### src/rtl/mul8s_acc_stage.sv
// ============================================================================
// Module   : mul8s_acc_stage
// Brief    : Frame accumulator for signed 16-bit multiplier products, with a
//            valid/ready result port, sticky overflow and truncation flags.
//            Optional macro MUL8S_ACC_SAT_EN selects saturating accumulation.
// Revision : 1.0  initial release
// ============================================================================
`default_nettype none

module mul8s_acc_stage #(
   parameter int ACC_W   = 24,
   parameter int MAX_LEN = 256,
   parameter int CNT_W   = 9
) (
   input  logic             clk,
   input  logic             rst,
   input  logic             in_valid,
   output logic             in_ready,
   input  logic [15:0]      in_prod,
   input  logic             in_last,
   output logic             out_valid,
   input  logic             out_ready,
   output logic [ACC_W-1:0] out_acc,
   output logic [CNT_W-1:0] out_cnt,
   output logic             out_ovf,
   output logic             out_trunc
);

   localparam logic [0:0]       c_ST_ACCUM = 1'b0;
   localparam logic [0:0]       c_ST_HOLD  = 1'b1;
   localparam logic [CNT_W-1:0] c_MAX_CNT  = CNT_W'(MAX_LEN);
`ifdef MUL8S_ACC_SAT_EN
   localparam logic [ACC_W-1:0] c_POS_SAT  = {1'b0, {(ACC_W-1){1'b1}}};
   localparam logic [ACC_W-1:0] c_NEG_SAT  = {1'b1, {(ACC_W-1){1'b0}}};
`endif

   logic [0:0]       state_q,     state_d;
   logic [ACC_W-1:0] acc_q,       acc_d;
   logic [CNT_W-1:0] cnt_q,       cnt_d;
   logic             ovf_q,       ovf_d;
   logic [ACC_W-1:0] out_acc_q,   out_acc_d;
   logic [CNT_W-1:0] out_cnt_q,   out_cnt_d;
   logic             out_ovf_q,   out_ovf_d;
   logic             out_trunc_q, out_trunc_d;

   logic [ACC_W-1:0] w_prod_ext;
   logic [ACC_W-1:0] w_sum;
   logic [ACC_W-1:0] w_acc_next;
   logic [CNT_W-1:0] w_cnt_next;
   logic             w_accept;
   logic             w_ovf_now;
   logic             w_ovf_next;
   logic             w_close;

   generate
      if (ACC_W > 16) begin : g_ext_wide
         assign w_prod_ext = {{(ACC_W-16){in_prod[15]}}, in_prod};
      end else begin : g_ext_exact
         assign w_prod_ext = in_prod;
      end
   endgenerate

   always_comb begin
      w_accept   = in_valid & (state_q == c_ST_ACCUM);
      w_sum      = acc_q + w_prod_ext;
      // Same-sign operands producing a result of the other sign
      w_ovf_now  = (acc_q[ACC_W-1] == w_prod_ext[ACC_W-1]) &&
                   (w_sum[ACC_W-1] != acc_q[ACC_W-1]);
      w_acc_next = w_sum;
`ifdef MUL8S_ACC_SAT_EN
      if (w_ovf_now) begin
         w_acc_next = acc_q[ACC_W-1] ? c_NEG_SAT : c_POS_SAT;
      end
`endif
      w_cnt_next = cnt_q + CNT_W'(1);
      w_ovf_next = ovf_q | w_ovf_now;
      w_close    = w_accept & (in_last | (w_cnt_next == c_MAX_CNT));
   end

   always_comb begin
      state_d     = state_q;
      acc_d       = acc_q;
      cnt_d       = cnt_q;
      ovf_d       = ovf_q;
      out_acc_d   = out_acc_q;
      out_cnt_d   = out_cnt_q;
      out_ovf_d   = out_ovf_q;
      out_trunc_d = out_trunc_q;

      if (state_q == c_ST_ACCUM) begin
         if (w_close) begin
            out_acc_d   = w_acc_next;
            out_cnt_d   = w_cnt_next;
            out_ovf_d   = w_ovf_next;
            out_trunc_d = ~in_last;
            acc_d       = '0;
            cnt_d       = '0;
            ovf_d       = 1'b0;
            state_d     = c_ST_HOLD;
         end else if (w_accept) begin
            acc_d = w_acc_next;
            cnt_d = w_cnt_next;
            ovf_d = w_ovf_next;
         end
      end else begin
         if (out_ready) begin
            state_d = c_ST_ACCUM;
         end
      end
   end

   always_ff @(posedge clk) begin
      if (rst) begin
         state_q     <= c_ST_ACCUM;
         acc_q       <= '0;
         cnt_q       <= '0;
         ovf_q       <= 1'b0;
         out_acc_q   <= '0;
         out_cnt_q   <= '0;
         out_ovf_q   <= 1'b0;
         out_trunc_q <= 1'b0;
      end else begin
         state_q     <= state_d;
         acc_q       <= acc_d;
         cnt_q       <= cnt_d;
         ovf_q       <= ovf_d;
         out_acc_q   <= out_acc_d;
         out_cnt_q   <= out_cnt_d;
         out_ovf_q   <= out_ovf_d;
         out_trunc_q <= out_trunc_d;
      end
   end

   assign in_ready  = (state_q == c_ST_ACCUM);
   assign out_valid = (state_q == c_ST_HOLD);
   assign out_acc   = out_acc_q;
   assign out_cnt   = out_cnt_q;
   assign out_ovf   = out_ovf_q;
   assign out_trunc = out_trunc_q;

endmodule

`default_nettype wire

### config.mk
export PLATFORM = ihp-sg13g2
export DESIGN_NAME = mul8s_acc_stage
export DESIGN_NICKNAME = d
export VERILOG_FILES = /design/src/rtl/mul8s_acc_stage.sv
export SDC_FILE = /design/constraint.sdc
export NUM_CORES = 1
export LEC_CHECK = 0
export ABC_CLOCK_PERIOD_IN_PS = 1990
export BUFFER_PORTS_ARGS = -buffer_cell sg13g2_buf_2
export CORE_ASPECT_RATIO = 1.2
export CORE_UTILIZATION = 55
export DETAILED_ROUTE_END_ITERATION = 8
export MAX_ROUTING_LAYER = Metal4
export PLACE_DENSITY = 0.79
export SYNTH_ARGS = -nofsm -noshare
export SYNTH_HDL_FRONTEND = slang
export SYNTH_SLANG_ARGS = --single-unit
### constraint.sdc
create_clock -name clk -period 1.99 [get_ports clk]
set_clock_uncertainty 0.1 [all_clocks]
set_input_delay 0 -clock clk [delete_from_list [all_inputs] [get_ports clk]]
set_output_delay 0 -clock clk [all_outputs]
set_load 0.01 [all_outputs]
==> run metrics, run 1 <==
global route total overflow=0; core area=15100 µm²; Least-Margin Pin Slew=0.407 ns; crit path DAT=1.98 ns; pin count of the biggest net entering global routing=17; final WL=17.5 mm; Crit Path Max Fanout=8; nets=796; switch share=20.5%; switching power total=0.722 mW; period utilization=94.0%; vias in the first global route=4614; status=complete, but fails checks; maximum vdd drop=8.08 mV; CTS root buffer=buf_4; Vias/cell=6.00; worst hold path class=input port to register; Flop pwr share=57.5%; Ports=58; Skew-Pair Late Insertion Delay=0.33 ns; die area=25700 µm²; Total Power=3.53 mW; top cells by count, synth=nor2_1 (71), dfrbpq_1 (70), a21oi_1 (56), o21ai_1 (56), nand2_1 (54); sequential area share after synthesis=39.8%; Avg WL per Cell=22.4 µm; fill count=765; die width=149 µm; DIE HEIGHT=172 µm; CP required=2.10 ns; layout cell share with drive strength beyond 1=12.1%; Fin. Hold Viols=0; Antenna Violating Nets Remaining=0; P_leak=351 nW; detailed-routed wire length on Metal3=6.85 mm; count of pins over their slew limit=0; combinational share of power=13.3%; DRC viols=0; hpwl dp=13.4 mm; Initial Util=57.2%; clock share of power=29.2%; Via Count=4696; fin crit period=1.87 ns; commonest register cell after synthesis=dfrbpq_1; Slew headroom=83.8%; fmax=535 MHz; final setup vio count=0; wl on Metal2=9.80 mm; Yosys top cell area share=39.8%; Highest Signal Layer=Metal4; WHS=0.0310 ns; mean post-synth cell area=14.0 µm²; routability congestion estimate from global placement=0.629; CTS max path bufs=2; 1st-pass router iterations=5; #FFs+latches synth=70; total CTS buffers=17; failing checks=fanout limit; internal power=2.81 mW; Area contributors post-synth=dfrbpq_1 (40%), nor2_1 (6.0%), a21oi_1 (5.9%), o21ai_1 (5.9%), nand2_1 (4.6%); TritonCTS clock tree=built; Starting DRT DRC Count=390; GRT Util Overall=13.2%; DR WL Metal4=881 µm; FP Rows=35; global-route wire length before repair=28.2 mm; Yosys warnings=1; area grow syn2layout=19.0%; PD cells=344 nW/µm²; Worst setup EP type=register; antenna cells=0; Synth Cell Area=8610 µm²; area leader, netlist=dfrbpq_1; IO buf count=57; max-fanout violation count=1; Reg2Reg Depth=10; number of max-cap violations=0; Hold Path Depth=5; Worst Setup Start Kind=register; Clock Pin Slew Worst Setup and Hold Paths=0.03 ns; Register Area=3430 µm²; # Taps=0; count of cell types in the netlist=31; H-tree levels=4; antenna violations before repair=0; # clock sinks=70; Syn Inst Count=614; critical path class=register to register; most common cell in the netlist=nor2_1; area of the multi-input gates=4520 µm²
==> worst max-delay path: stages, from the launching register on <==
cell and delay (ns):
dfrbpq_1 0.25, and3_2 0.21, and3_1 0.15, nand4_1 0.22, nor2_2 0.14, or2_1 0.13
nand2_1 0.11, buf_2 0.16, buf_1 0.13, nand3_1 0.07, nand3_1 0.09
==> final cells by class <==
class / instances / area share (%)
inverters: 21 / 1.12
clock buffers: 17 / 3.83
flip-flops and latches: 70 / 33.5
clock inverters: 10 / 0.531
tie cells: 70 / 4.96
multi-input cells: 465 / 44.1
repair buffers: 130 / 12.0
==> state kept, by name, indices dropped and copies added, names as in the netlist <==
register,flops
acc_q,24
out_acc,24
cnt_q,9
out_cnt,9
out_ovf,1
out_trunc,1
out_valid,1
ovf_q,1
==> per-layer routing <==
| metal | global-route usage [%] | vias up |
|---|---|---|
| Metal1 | - | 2423 |
| Metal2 | 26.2 | 2113 |
| Metal3 | 13.2 | 160 |
| Metal4 | 0.144 | 0 |
| Metal5 | - | - |
==> logic make-up after synthesis <==
logic type                synth area share (%)
other                                   0.0843
muxes                                    0.632
and+or+nand+nor                           28.8
DFF                                       39.8
xor gates and xnor gates                  4.38
buffers and inverters                     8.05
AOI/OAI and AO/OA                         18.3
==> power by group through the flow <==
stage / sequential (mW) / combinational (mW) / clock, mW
global route: 2.03 / 0.520 / 1.11
global placement: 2.04 / 0.420 / 0
detailed placement: 2.05 / 0.432 / 0
finish: 2.03 / 0.469 / 1.03
CTS: 2.03 / 0.454 / 1.06
floorplan: 2.04 / 0.318 / 0
==> stage by stage <==
step	utilization [%]	setup TNS, ns	area, µm²	instances	setup WS (ns)
floorplan	-	0	9110	683	0.225
global placement	62.8	0	9460	735	0.104
detailed placement	62.8	0	9460	735	0.00392
CTS	67.4	0	10100	777	0.00304
global route	68.1	-0.0859	10200	783	-0.0342
finish	68.1	0	10200	783	0.120
==> final timing paths <==
| kind | from | to | slack (ns) |
|---|---|---|---|
| setup / recovery | cnt_q[0] | out_acc[7] | 0.12 |
| setup reg to reg | cnt_q[0] | out_acc[7] | 0.12 |
| hold reg to reg | out_acc[19] | out_acc[19] | 0.19 |
| hold / removal | in_prod[5] | acc_q[5] | 0.03 |
==> repair_timing <==
action | CTS | global route
endpoints found under the setup margin | 0 | 60
endpoints found under the hold margin | 31 | 0
hold buffers | 15 | 0
gates resized for setup | 0 | 14
setup buffers | 0 | 6
==> cells in the final DEF, fill, tap and decap left out, types with 11 or more instances in the layout <==
| master | Yosys | layout |
|---|---|---|
| o21ai_1 | 56 | 56 |
| nor3_1 | 29 | 28 |
| xnor2_1 | 21 | 21 |
| nand3_1 | 21 | 21 |
| inv_1 | 21 | 31 |
| buf_1 | 31 | 48 |
| buf_2 | 11 | 64 |
| nor2b_1 | 17 | 16 |
| a21o_1 | 15 | 14 |
| a22oi_1 | 19 | 19 |
| or2_1 | 11 | 11 |
| tiehi | 1 | 70 |
| buf_8 | 4 | 17 |
| and2_1 | 17 | 17 |
| and3_1 | 14 | 13 |
| nor2_1 | 71 | 69 |
| a21oi_1 | 56 | 55 |
| dlygate4sd3_1 | 0 | 15 |
| dfrbpq_1 | 70 | 69 |
| nand2_1 | 54 | 54 |
(Power assumes the default switching activity.)
==> run 2: changes to the inputs <==
==> constraint.sdc (replaced) <==
create_clock -name clk -period 1.99 [get_ports clk]
set_clock_uncertainty 0.1 [all_clocks]
set_input_delay 0.199 -clock clk [delete_from_list [all_inputs] [get_ports clk]]
set_output_delay 0.199 -clock clk [all_outputs]
set_load 0.01 [all_outputs]
==> run 2 against run 1 <==
  * Clock power about the same
  * Critical path depth unchanged
  * Highest routed layer unchanged
  * Critical path type unchanged
  * Maximum frequency is 0.62% lower
  * Count of clock-buffer cells in the layout stayed put
  * Worst hold slack gained 0.034 ns
  * The run still ends with fanout limit unresolved
  * Core utilization is 0.72 points lower
  * Sequential share of layout area rose by 0.38 points
  * Wire length decreased by 3.0%
  * First-iteration DRC count fell by 13%
  * Register-to-register slack hardly changed
  * Sequential cell count unchanged
  * Worst setup slack worse by 0.012 ns
==> run metrics, run 2 (synthesized netlist as in run 1, its figures left out) <==
status=complete, but fails checks; failing checks=fanout limit; Hold Path Depth=4; CTS max path bufs=2; number of max-cap violations=0; Crit path buffers/inverters=1; CP required=2.08 ns; Slowest cell on crit path=a221oi_1; hpwl dp=13.2 mm; fill count=816; die area=25700 µm²; die width=149 µm; final WL=17.0 mm; Avg WL per Cell=21.8 µm; Initial Util=57.2%; DRC viols=0; commonest cells after routing, fill and taps aside=nor2_1 (71), tiehi (70), dfrbpq_1 (68), buf_2 (66), buf_1 (57); Vias/cell=6.00; IO buf count=57; Worst Setup Start Kind=register; P_leak=349 nW; wl on Metal2=9.16 mm; Metal4 usage=0.180%; Via Count=4689; CP top delay family=compound AO/OA/AOI/OAI gates; Final TNS setup=0 ns; critical path class=register to register; maximum vdd drop=5.79 mV; layout cell share with drive strength beyond 1=12.4%; total CTS buffers=17; Slew headroom=85.9%; pin count of the biggest net entering global routing=17; Metal3 usage in global routing=13.4%; core area=15100 µm²; worst hold path class=input port to register; RSZ-0062 raised after global routing=yes; Cell Chain, Critical Path=or2_1 > a221oi_1 > o21ai_1 > a21o_2 > a221oi_1 > buf_2 > or3_1 > and3_1 > o21ai_1 > a21oi_1; Worst Setup SP=acc_q[1]; Worst setup EP type=register; design area=10100 µm²; CTS root buffer=buf_4; DR WL Metal4=1.02 mm; area of the multi-input gates=4510 µm²; worst setup margin=0.108 ns; commonest non-fill, non-tap cell in the layout=nor2_1; period utilization=94.6%; Register Area=3430 µm²; nets=795; # clock sinks=70; crit path DAT=1.97 ns; Starting DRT DRC Count=339; pre-CTS setup slack=0.00947 ns; Antenna Violating Nets Remaining=0; GRT Util Overall=12.8%; Fin. Hold Viols=0; DIE HEIGHT=172 µm; Skew-Pair Late Insertion Delay=0.33 ns; FP Rows=35; H-tree levels=4; Crit Path Max Fanout=4; global-route wire length before repair=27.7 mm; Area after DPL=9560 µm²; TritonCTS clock tree=built; Metal2 Usage GRT=24.7%; Least-Margin Pin Slew=0.353 ns; 1st-pass router iterations=5; Reg2Reg Depth=10; final setup vio count=0; antenna cells=0; count of pins over their slew limit=0; Hold Path Origin=in_prod[0]; fmax=531 MHz; routability congestion estimate from global placement=0.626; Clock Pin Slew Worst Setup and Hold Paths=0.03 ns; fin crit period=1.88 ns; global route total overflow=0; crit-path max cell delay=0.23 ns; Top Usage Layer GRT=Metal2; PD cells=347 nW/µm²; area grow syn2layout=17.7%; max-fanout violation count=1; Ports=58; detailed-routed wire length on Metal3=6.83 mm; CP Depth=10; # Taps=0; vias in the first global route=4538; FF-to-FF Start=acc_q[1]; antenna violations before repair=0
## run 2: worst reg2reg max path: stages, from the launching register on
cell and delay [ns]:
dfrbpq_2 0.19, or2_1 0.11, a221oi_1 0.19, o21ai_1 0.14, a21o_2 0.19, a221oi_1 0.23
buf_2 0.14, or3_1 0.13, and3_1 0.15, o21ai_1 0.07, a21oi_1 0.09
## run 2: path summary, 6_finish.rpt
kind                       to  slack (ns)
hold reg to reg   out_acc[23]        0.18
setup / recovery    acc_q[22]        0.11
hold / removal     out_acc[0]        0.07
setup reg to reg    acc_q[22]        0.11
## run 2: repair_timing
action                                  4_1_cts  5_1_grt
endpoints found under the hold margin         2        0
endpoints found under the setup margin        0       29
hold buffers                                  2        0
setup buffers                                 0        8
resized for setup                             0       12
## run 2: area by class of cell
class / count / area share, %
multi-input cells: 465 / 44.5
clock buffers: 17 / 3.87
flip-flops and latches: 70 / 33.9
repair buffers: 129 / 11.1
inverters: 21 / 1.13
tie cells: 70 / 5.01
clock inverters: 10 / 0.537
## run 2: power breakdown
| group | total [mW] | internal, mW | switching, mW |
|---|---|---|---|
| registers | 2.03 | 1.99 | 0.0365 |
| logic | 0.455 | 0.184 | 0.271 |
| clock network | 1.03 | 0.620 | 0.413 |
| total | 3.52 | 2.80 | 0.721 |
## run 2: routing by layer
layer	share of wire, %	vias to the layer above
Metal5	0	-
Metal4	6.0	0
Metal3	40	198
Metal2	54	2070
Metal1	-	2421
## run 2: metrics by stage
stage	power [mW]	hold WS, ns	util, %	cells
after CTS	3.52	0.0471	66.7	774
after detailed placement	2.49	0.179	63.5	745
after global routing	3.66	0.0488	67.4	782
after floorplan	2.36	0.158	-	683
final	3.52	0.0651	67.4	782
after global placement	2.47	0.171	63.5	745
==> run 3: changes to the inputs <==
- CORE_UTILIZATION: 55 -> 60
- PLACE_DENSITY: 0.79 -> 0.85
==> run 3 against run 2 <==
  * The flow still finishes with violations (fanout limit)
  * Maximum frequency fell by 0.56%
  * Critical path depth rose by 1
  * Register-to-register slack barely moved
  * Critical path type unchanged
  * Largest cell class unchanged
  * Highest routed layer unchanged
==> run metrics, run 3 (synthesized netlist as in run 1, its figures left out) <==
status=complete, but fails checks; failing checks=fanout limit; Worst Setup Start Kind=register; Starting DRT DRC Count=403; layout cell share with drive strength beyond 1=12.5%; pre-CTS setup slack=0.00566 ns; die width=144 µm; number of max-cap violations=0; switching power total=0.706 mW; Area after DPL=9480 µm²; hpwl dp=13.0 mm; H-tree levels=4; fmax=528 MHz; internal power=2.79 mW; CP required=2.07 ns; count of pins over their slew limit=0; combinational share of power=12.8%; FP Rows=34; pin count of the biggest net entering global routing=17; Via Count=4709; die area=24000 µm²; crit-path max cell delay=0.22 ns; commonest cells after routing, fill and taps aside=nor2_1 (71), tiehi (70), dfrbpq_1 (68), buf_2 (64), o21ai_1 (56); Hold Path Origin=rst; global route total overflow=0; Cell Chain, Critical Path=or2_1 > nand2_1 > nor3_1 > a21o_2 > buf_1 > a21oi_2 > buf_1 > or4_1 > nor2_1 > o21ai_1 > a221oi_1; period utilization=95.1%; clock share of power=29.1%; P_leak=301 nW; fin crit period=1.89 ns; Fin. Hold Viols=0; Vias/cell=6.12; Flop pwr share=58.1%; CTS root buffer=buf_4; Avg WL per Cell=21.7 µm; area grow syn2layout=16.5%; TritonCTS clock tree=built; Skew-Pair Late Insertion Delay=0.33 ns; critical path class=register to register; FF-to-FF Start=acc_q[3]; global-route wire length before repair=27.4 mm; IO buf count=57; commonest non-fill, non-tap cell in the layout=nor2_1; Antenna Violating Nets Remaining=0; # Taps=0; Slew headroom=83.0%; DIE HEIGHT=166 µm; Clock Pin Slew Worst Setup and Hold Paths=0.03 ns; CTS max path bufs=2; fill count=673; worst setup margin=0.0978 ns; antenna cells=0; crit path DAT=1.97 ns; core area=14000 µm²; maximum vdd drop=14.0 mV; DRC viols=0; Initial Util=61.5%; Crit path top cell by count=buf_1; Final TNS setup=0 ns; antenna violations before repair=0; vias in the first global route=4517; nets=783; final WL=16.7 mm; routability congestion estimate from global placement=0.613; Ports=58; 1st-pass router iterations=4; RSZ-0062 raised after global routing=yes; Slowest cell on crit path=dfrbpq_1; design area=10000 µm²; max-fanout violation count=1; Crit Path Max Fanout=6; GRT Util Overall=13.3%; PD cells=349 nW/µm²; worst hold path class=input port to register; WHS=0.0397 ns; total CTS buffers=17; Least-Margin Pin Slew=0.426 ns; final setup vio count=0; switch share=20.2%; # clock sinks=70; Worst setup EP type=register; Worst Setup SP=acc_q[3]
-- run 3: cell count changes in the layout (fill, tap and decap cells not counted), sizes merged --
cell / before / now
dlygate4sd3: 2 / 1
buf: 144 / 133
-- run 3: per-layer routing --
metal	routed length [µm]	track usage, %
Metal2	9100	25.6
Metal3	6670	13.9
Metal4	940	0.248
Metal5	0	-
-- run 3: power by group through the flow --
stage	Combinational [mW]	Clock, mW	Sequential (mW)
finish	0.447	1.02	2.03
global route	0.498	1.10	2.04
detailed placement	0.430	0	2.05
global placement	0.416	0	2.05
CTS	0.434	1.04	2.03
floorplan	0.318	0	2.04
-- run 3: worst paths after layout --
check / slack (ns) / to / depth (start not counted)
worst min-delay path: 0.04 / out_acc[12] / 3
worst max register to register: 0.1 / ovf_q / 11
worst max-delay path: 0.1 / ovf_q / 11
worst min register to register: 0.18 / cnt_q[8] / 2
-- run 3: critical path, delay by kind of cell (launching register included) --
kind                   cells  cell delay (ns)
AO/OA/AOI/OAI              4             0.50
buffers and inverters      2             0.20
flip-flops                 1             0.22
AND/OR/NAND/NOR            5             0.71
-- run 3: timing repair --
item,in CTS,in global routing
setup endpoints to repair,0,43
hold buffers,1,0
resized for setup,0,12
endpoints found under the hold margin,1,0
setup buffers,0,7
-- run 3: stage by stage --
stage / total power [mW] / std cells / util (%)
global placement: 2.46 / 735 / 67.7
CTS: 3.50 / 763 / 71.0
detailed placement: 2.48 / 735 / 67.7
floorplan: 2.36 / 683 / -
global route: 3.63 / 770 / 71.6
finish: 3.50 / 770 / 71.6
-- run 3: area by class of cell --
type	instances	area, µm²	area share (%)
clock buffer	17	392	3.91
clock inverter	10	54.4	0.543
inverter	21	114	1.14
multi-input combinational	465	4510	45.0
sequential	70	3430	34.2
tie	70	508	5.07
timing repair buffer	117	1020	10.2
